### src/rtl/rv_fetch_queue.sv
`timescale 1ns/1ps
// rv_fetch_queue: instruction-fetch front end. Owns the PC, buffers fetched
// {pc, inst} pairs in a DEPTH-entry queue for decode, applies execute-stage
// redirects and runs the HALT_DRAIN-cycle drain into HALTED on a halt request.
// Optional macro RV_FETCH_PERF_EN adds perf_fetched / perf_flushed counters.
//
// Handshake: decode consumes the head on a cycle where dec_valid and dec_ready
// are both high; dec_valid never depends on dec_ready, and dec_inst/dec_pc are
// stable while dec_valid is high and dec_ready is low.
module rv_fetch_queue #(
  parameter int              XLEN       = 32,
  parameter int              DEPTH      = 4,
  parameter logic [XLEN-1:0] RESET_PC   = '0,
  parameter int              HALT_DRAIN = 4
) (
  input  logic            clk,
  input  logic            rst_b,
  output logic [XLEN-1:0] inst_addr,
  input  logic [31:0]     inst,
  output logic            dec_valid,
  output logic [31:0]     dec_inst,
  output logic [XLEN-1:0] dec_pc,
  input  logic            dec_ready,
  input  logic            redirect_valid,
  input  logic [XLEN-1:0] redirect_pc,
  input  logic            halt_req,
  output logic            halted,
  output logic            misalign_err
`ifdef RV_FETCH_PERF_EN
  ,
  output logic [31:0]     perf_fetched,
  output logic [31:0]     perf_flushed
`endif
);

  localparam int          PW   = $clog2(DEPTH);
  localparam int          DW   = (HALT_DRAIN > 1) ? $clog2(HALT_DRAIN) : 1;
  localparam logic [PW:0] FULL = (PW + 1)'(DEPTH);

  typedef enum logic [1:0] {
    RUN    = 2'd0,
    DRAIN  = 2'd1,
    HALTED = 2'd2
  } state_t;

  state_t            state;
  state_t            state_next;
  logic [XLEN-1:0]   pc;
  logic [PW-1:0]     rd_ptr;
  logic [PW-1:0]     wr_ptr;
  logic [PW:0]       count;
  logic [DW-1:0]     drain_cnt;
  logic              misalign;
  logic [XLEN-1:0]   pc_mem   [DEPTH];
  logic [31:0]       inst_mem [DEPTH];

  logic in_run;
  logic take_halt;
  logic take_redirect;
  logic flush;
  logic pop;
  logic push;

  // Per-cycle control: halt beats redirect, redirect beats push/pop.
  always_comb begin
    in_run        = (state == RUN);
    take_halt     = in_run & halt_req;
    take_redirect = in_run & ~halt_req & redirect_valid;
    flush         = take_halt | take_redirect;
    pop           = dec_valid & dec_ready;
    push          = in_run & ~flush & ((count != FULL) | pop);
  end

  // FSM state register.
  always_ff @(posedge clk) begin
    if (rst_b) state <= RUN;
    else       state <= state_next;
  end

  // FSM next-state: RUN -> DRAIN on halt, DRAIN -> HALTED when the counter expires.
  always_comb begin
    state_next = state;
    case (state)
      RUN:     if (halt_req) state_next = DRAIN;
      DRAIN:   if (drain_cnt == '0) state_next = HALTED;
      HALTED:  state_next = HALTED;
      default: state_next = RUN;
    endcase
  end

  // PC, queue pointers/occupancy, drain counter and sticky misalign flag.
  always_ff @(posedge clk) begin
    if (rst_b) begin
      pc        <= RESET_PC;
      rd_ptr    <= '0;
      wr_ptr    <= '0;
      count     <= '0;
      drain_cnt <= '0;
      misalign  <= 1'b0;
    end else if (take_halt) begin
      rd_ptr    <= '0;
      wr_ptr    <= '0;
      count     <= '0;
      drain_cnt <= DW'(HALT_DRAIN - 1);
    end else if (take_redirect) begin
      rd_ptr <= '0;
      wr_ptr <= '0;
      count  <= '0;
      pc     <= {redirect_pc[XLEN-1:2], 2'b00};
      if (redirect_pc[1:0] != 2'b00) misalign <= 1'b1;
    end else if (in_run) begin
      if (push) begin
        wr_ptr <= wr_ptr + PW'(1);
        pc     <= pc + XLEN'(4);
      end
      if (pop) rd_ptr <= rd_ptr + PW'(1);
      if (push & ~pop)      count <= count + (PW + 1)'(1);
      else if (pop & ~push) count <= count - (PW + 1)'(1);
    end else if ((state == DRAIN) && (drain_cnt != '0)) begin
      drain_cnt <= drain_cnt - DW'(1);
    end
  end

  // Queue storage; contents are don't-care until written, so no reset.
  always_ff @(posedge clk) begin
    if (!rst_b && push) begin
      pc_mem[wr_ptr]   <= pc;
      inst_mem[wr_ptr] <= inst;
    end
  end

`ifdef RV_FETCH_PERF_EN
  // Fetch and flush-discard counters; an entry popped in the flush cycle is not lost.
  always_ff @(posedge clk) begin
    if (rst_b) begin
      perf_fetched <= '0;
      perf_flushed <= '0;
    end else begin
      if (push)  perf_fetched <= perf_fetched + 32'd1;
      if (flush) perf_flushed <= perf_flushed + 32'(count) - 32'(pop);
    end
  end
`endif

  assign inst_addr    = pc;
  assign dec_valid    = in_run & (count != '0);
  assign dec_inst     = inst_mem[rd_ptr];
  assign dec_pc       = pc_mem[rd_ptr];
  assign halted       = (state == HALTED);
  assign misalign_err = misalign;

endmodule

### config.mk
export PLATFORM = asap7
export DESIGN_NAME = rv_fetch_queue
export DESIGN_NICKNAME = d
export VERILOG_FILES = /design/src/rtl/rv_fetch_queue.sv
export SDC_FILE = /design/constraint.sdc
export NUM_CORES = 1
export LEC_CHECK = 0
export BUFFER_PORTS_ARGS = -buffer_cell BUFx2_ASAP7_75t_R
export CAP_MARGIN = 15
export CORE_UTILIZATION = 64
export CORNER = BC
export CTS_BUF_LIST = BUFx4_ASAP7_75t_R BUFx8_ASAP7_75t_R BUFx16f_ASAP7_75t_R
export DETAILED_ROUTE_END_ITERATION = 7
export HOLD_SLACK_MARGIN = 12.0
export PLACE_DENSITY = 0.87
export SYNTH_ARGS = -nofsm -noshare
export SYNTH_HDL_FRONTEND = slang
export SYNTH_SLANG_ARGS = --single-unit
### constraint.sdc
# times in ps, capacitances in fF
create_clock -name clk -period 546 [get_ports clk]
set_input_delay 54.6 -clock clk [delete_from_list [all_inputs] [get_ports clk]]
set_output_delay 54.6 -clock clk [all_outputs]
set_load 5 [all_outputs]
==> run_summary.xml <==
<?xml version="1.0" encoding="UTF-8"?>
<metrics>
  <group name="timing">
    <metric name="max_clock_freq" unit="MHz">2218</metric>
    <metric name="worst_pin_slew" unit="ps">252.4</metric>
    <metric name="final_hold_vios" unit="">0</metric>
    <metric name="slew_headroom" unit="%">21.14</metric>
    <metric name="setup_total_negative_slack" unit="ps">0</metric>
    <metric name="setup_viol" unit="">0</metric>
    <metric name="min_period" unit="ps">450.8</metric>
    <metric name="layout_worst_path_cycle_share" unit="%">82.56</metric>
    <metric name="clock_skew" unit="ps">5.579</metric>
    <metric name="setup_repair_after_global_routing_missed_its_margin" unit="">no</metric>
    <metric name="final_max_slew_viol_count" unit="">0</metric>
  </group>
  <group name="yosys">
    <metric name="yosysUniqueCellTypes" unit="">35</metric>
    <metric name="predominant_post_synthesis_flop_cell" unit="">DFFHQNx1_ASAP7_75t_R</metric>
    <metric name="synth_warnings" unit="">1</metric>
    <metric name="netlist.top_cell.by_area" unit="">DFFHQNx1_ASAP7_75t_R</metric>
    <metric name="post_synth_inst_count" unit="">1622</metric>
    <metric name="synth-seq-cells" unit="">292</metric>
    <metric name="netlist_top_cells_area" unit="">DFFHQNx1_ASAP7_75t_R 43%, AO21x1_ASAP7_75t_R 11%, NAND2x1_ASAP7_75t_R 8.3%</metric>
    <metric name="syn_area" unit="µm²">200.2</metric>
    <metric name="syn-mean-instance-area" unit="µm²">0.1234</metric>
    <metric name="yosysSeqAreaShare" unit="%">42.53</metric>
    <metric name="synth.top_cell.area_share" unit="%">42.53</metric>
    <metric name="asr_flop_ratio_synth" unit="%">0</metric>
  </group>
  <group name="layout">
    <metric name="final_cell_count_no_fill" unit="">1942</metric>
    <metric name="final_util" unit="%">71.82</metric>
    <metric name="layout.nets" unit="">1856</metric>
    <metric name="flow.area_growth_from_synthesis" unit="%">11.17</metric>
    <metric name="share_of_post_route_cells_with_drive_strength_above_1" unit="%">35.93</metric>
    <metric name="n_antenna_cell" unit="">0</metric>
  </group>
  <group name="clocking">
    <metric name="number_of_sinks_handled_by_clock_tree_synthesis" unit="">292</metric>
    <metric name="cts.htree.levels" unit="">2</metric>
    <metric name="post_cts_clock_slew_at_the_launch_and_capture_registers_of_the_worst_setup_and_hold_paths" unit="ps">12</metric>
    <metric name="insertion_delay" unit="ps">71</metric>
    <metric name="cts_buffers" unit="">34</metric>
    <metric name="postCtsSetupRepairBufs" unit="">0</metric>
    <metric name="tritoncts" unit="">done</metric>
    <metric name="ctsLongestPathBuffers" unit="">3</metric>
    <metric name="clk_root_buffer_cell" unit="">BUFx4_ASAP7_75t_R</metric>
    <metric name="cts_hold_buffers" unit="">59</metric>
    <metric name="postCtsResizedCells" unit="">0</metric>
  </group>
  <group name="global_routing">
    <metric name="gr-usage-all-layers" unit="%">12.22</metric>
    <metric name="global_route_wire_length_before_repair" unit="µm">6297</metric>
    <metric name="first_global_vias" unit="">13190</metric>
    <metric name="grt_start_max_net_pins" unit="">70</metric>
    <metric name="grt.overflow.total" unit="">0</metric>
  </group>
  <group name="place">
    <metric name="gp_routability_congestion" unit="">0.5457</metric>
    <metric name="placement.io_buffers" unit="">163</metric>
    <metric name="dp_hpwl" unit="µm">2576</metric>
    <metric name="post-place-cells" unit="">1796</metric>
  </group>
  <group name="critical_path">
    <metric name="timing.rr.start" unit="">state[0]</metric>
    <metric name="crit_required" unit="ps">491</metric>
    <metric name="arrival" unit="ps">396</metric>
    <metric name="start_to_end_type_of_the_worst_setup_path" unit="">reg -&gt; out</metric>
    <metric name="worstSetupEndpointType" unit="">primary output</metric>
    <metric name="worst_setup_path_start_kind" unit="">flop</metric>
    <metric name="path_max_fanout" unit="">63</metric>
  </group>
  <group name="die">
    <metric name="initial_cell_density_of_the_core" unit="%">64.61</metric>
    <metric name="design.die.area" unit="µm²">387.6</metric>
    <metric name="num_io_pins" unit="">168</metric>
    <metric name="core_region_area" unit="µm²">309.9</metric>
    <metric name="chipHeight" unit="µm">19.69</metric>
    <metric name="floorplan.rows" unit="">65</metric>
    <metric name="dieWidth" unit="µm">19.69</metric>
  </group>
  <group name="drt">
    <metric name="drt_iter0_drc" unit="">385</metric>
    <metric name="detail_route.drc_violations" unit="">0</metric>
    <metric name="ant_nets" unit="">0</metric>
    <metric name="drt-pass1-iter-count" unit="">4</metric>
    <metric name="detailroute.via_count" unit="">14370</metric>
    <metric name="routed_wl" unit="µm">3998</metric>
    <metric name="vias_per_cell" unit="">7.398</metric>
    <metric name="wl_per_cell" unit="µm">2.059</metric>
  </group>
  <group name="status">
    <metric name="outcome" unit="">finished, final reports clean</metric>
  </group>
  <group name="pwr">
    <metric name="ir_drop" unit="µV">2953</metric>
    <metric name="leakagePower" unit="nW">145.8</metric>
    <metric name="pwr_density_cell" unit="nW/µm²">10570</metric>
  </group>
  <group name="hold_path">
    <metric name="hold_path_startpoint" unit="">inst[14]</metric>
    <metric name="min-delay-path-class" unit="">in -&gt; reg</metric>
  </group>
  <group name="flow_run">
    <metric name="maximum_capacitance_violations" unit="">0</metric>
  </group>
</metrics>
per-layer routing:
metal  vias up  track usage (%)  routed length [µm]
M5           0            2.620                 134
M6           0                0                   0
M3         945            25.65                1967
M4         144            3.377                 443
M1        5661                -                   -
M7           -                0                   0
M2        7616            27.64                1453
cell usage in the layout, fill, tap and decap left out, types with 13 or more instances in the layout:
master / instances
BUFx2_ASAP7_75t_R: 248
BUFx4_ASAP7_75t_R: 22
OR4x1_ASAP7_75t_R: 15
BUFx8_ASAP7_75t_R: 37
AO32x1_ASAP7_75t_R: 15
AO21x1_ASAP7_75t_R: 261
OA211x2_ASAP7_75t_R: 67
INVx1_ASAP7_75t_R: 165
NAND2x1_ASAP7_75t_R: 189
NOR2x1_ASAP7_75t_R: 146
AND3x1_ASAP7_75t_R: 13
DFFHQNx1_ASAP7_75t_R: 291
OA21x2_ASAP7_75t_R: 155
AND2x2_ASAP7_75t_R: 82
OR3x1_ASAP7_75t_R: 19
state kept, by name (all words and copies together), names as in the netlist, named ones only:
name          cells
wr_ptr            2
count             3
misalign_err      1
drain_cnt         2
inst_addr        30
rd_ptr            2
state             2
pc_mem          120
inst_mem        128
worst max-delay path, stage by stage, from the launching register on:
cell,delay (ps)
DFFHQNx1_ASAP7_75t_R,36
BUFx3_ASAP7_75t_R,36
INVx1_ASAP7_75t_R,67
BUFx3_ASAP7_75t_R,42
OA211x2_ASAP7_75t_R,54
AO21x1_ASAP7_75t_R,19
BUFx2_ASAP7_75t_R,21
synth_stat cells, drive strengths merged, types with 4 or more instances:
library cell and count:
DFFHQN 292, AO21 261, NAND2 189, INV 166
OA21 155, NOR2 146, BUF 135, AND2 82
OA211 67, OR3 19, OR4 17, AO32 15
AND3 13, AND4 10, AOI21 10, XNOR2 9
OR5 6, AO22 5, OR2 5, AOI211 4
OAI21 4
stage by stage:
stage	total power, mW	setup slack [ps]	hold WS (ps)	instance area (µm²)
floorplan	1.560	316.4	43.65	200.3
global placement	1.670	194.5	44.49	207.5
detailed placement	1.676	192.3	44.56	207.5
CTS	2.348	116.1	12.09	220.7
global route	2.406	84.13	12.04	222.6
finish	2.352	95.24	14.75	222.6
where the power goes:
part	internal, mW	switching (mW)	leakage, nW
clock	0.400	0.283	7.39
sequential	1.00	0.0788	43.5
combinational	0.298	0.289	94.9
total	1.70	0.651	146
worst paths after layout:
kind,to,slack (ps),cells past startpoint
setup / recovery,dec_pc[9],95,6
hold / removal,inst_mem[2][14],15,3
setup reg to reg,pc_mem[1][13],209,5
hold reg to reg,inst_mem[0][22],45,2
cells by family (layout without fill, tap and decap cells):
logic type / Yosys count / after routing / share of synthesized area, %
xor gates and xnor gates: 10 / 10 / 0.8083
AOI/OAI and AO/OA: 526 / 526 / 26.02
and+or+nand+nor: 492 / 492 / 21.95
DFF: 292 / 292 / 42.53
other: 1 / 4 / 0.02185
buffers and inverters: 301 / 488 / 8.673
cell type report:
cell class                      count  area, µm²
Multi-Input combinational cell   1028      97.74
Inverter                          166      7.275
Fill cell                        1519      87.32
Timing Repair Buffer              261      19.57
Clock buffer                       59      8.719
Tap cell                          130      3.791
Tie cell                            4     0.1750
Clock inverter                      2     0.1312
Sequential cell                   292      85.18
Power figures use the tool's default switching activity.
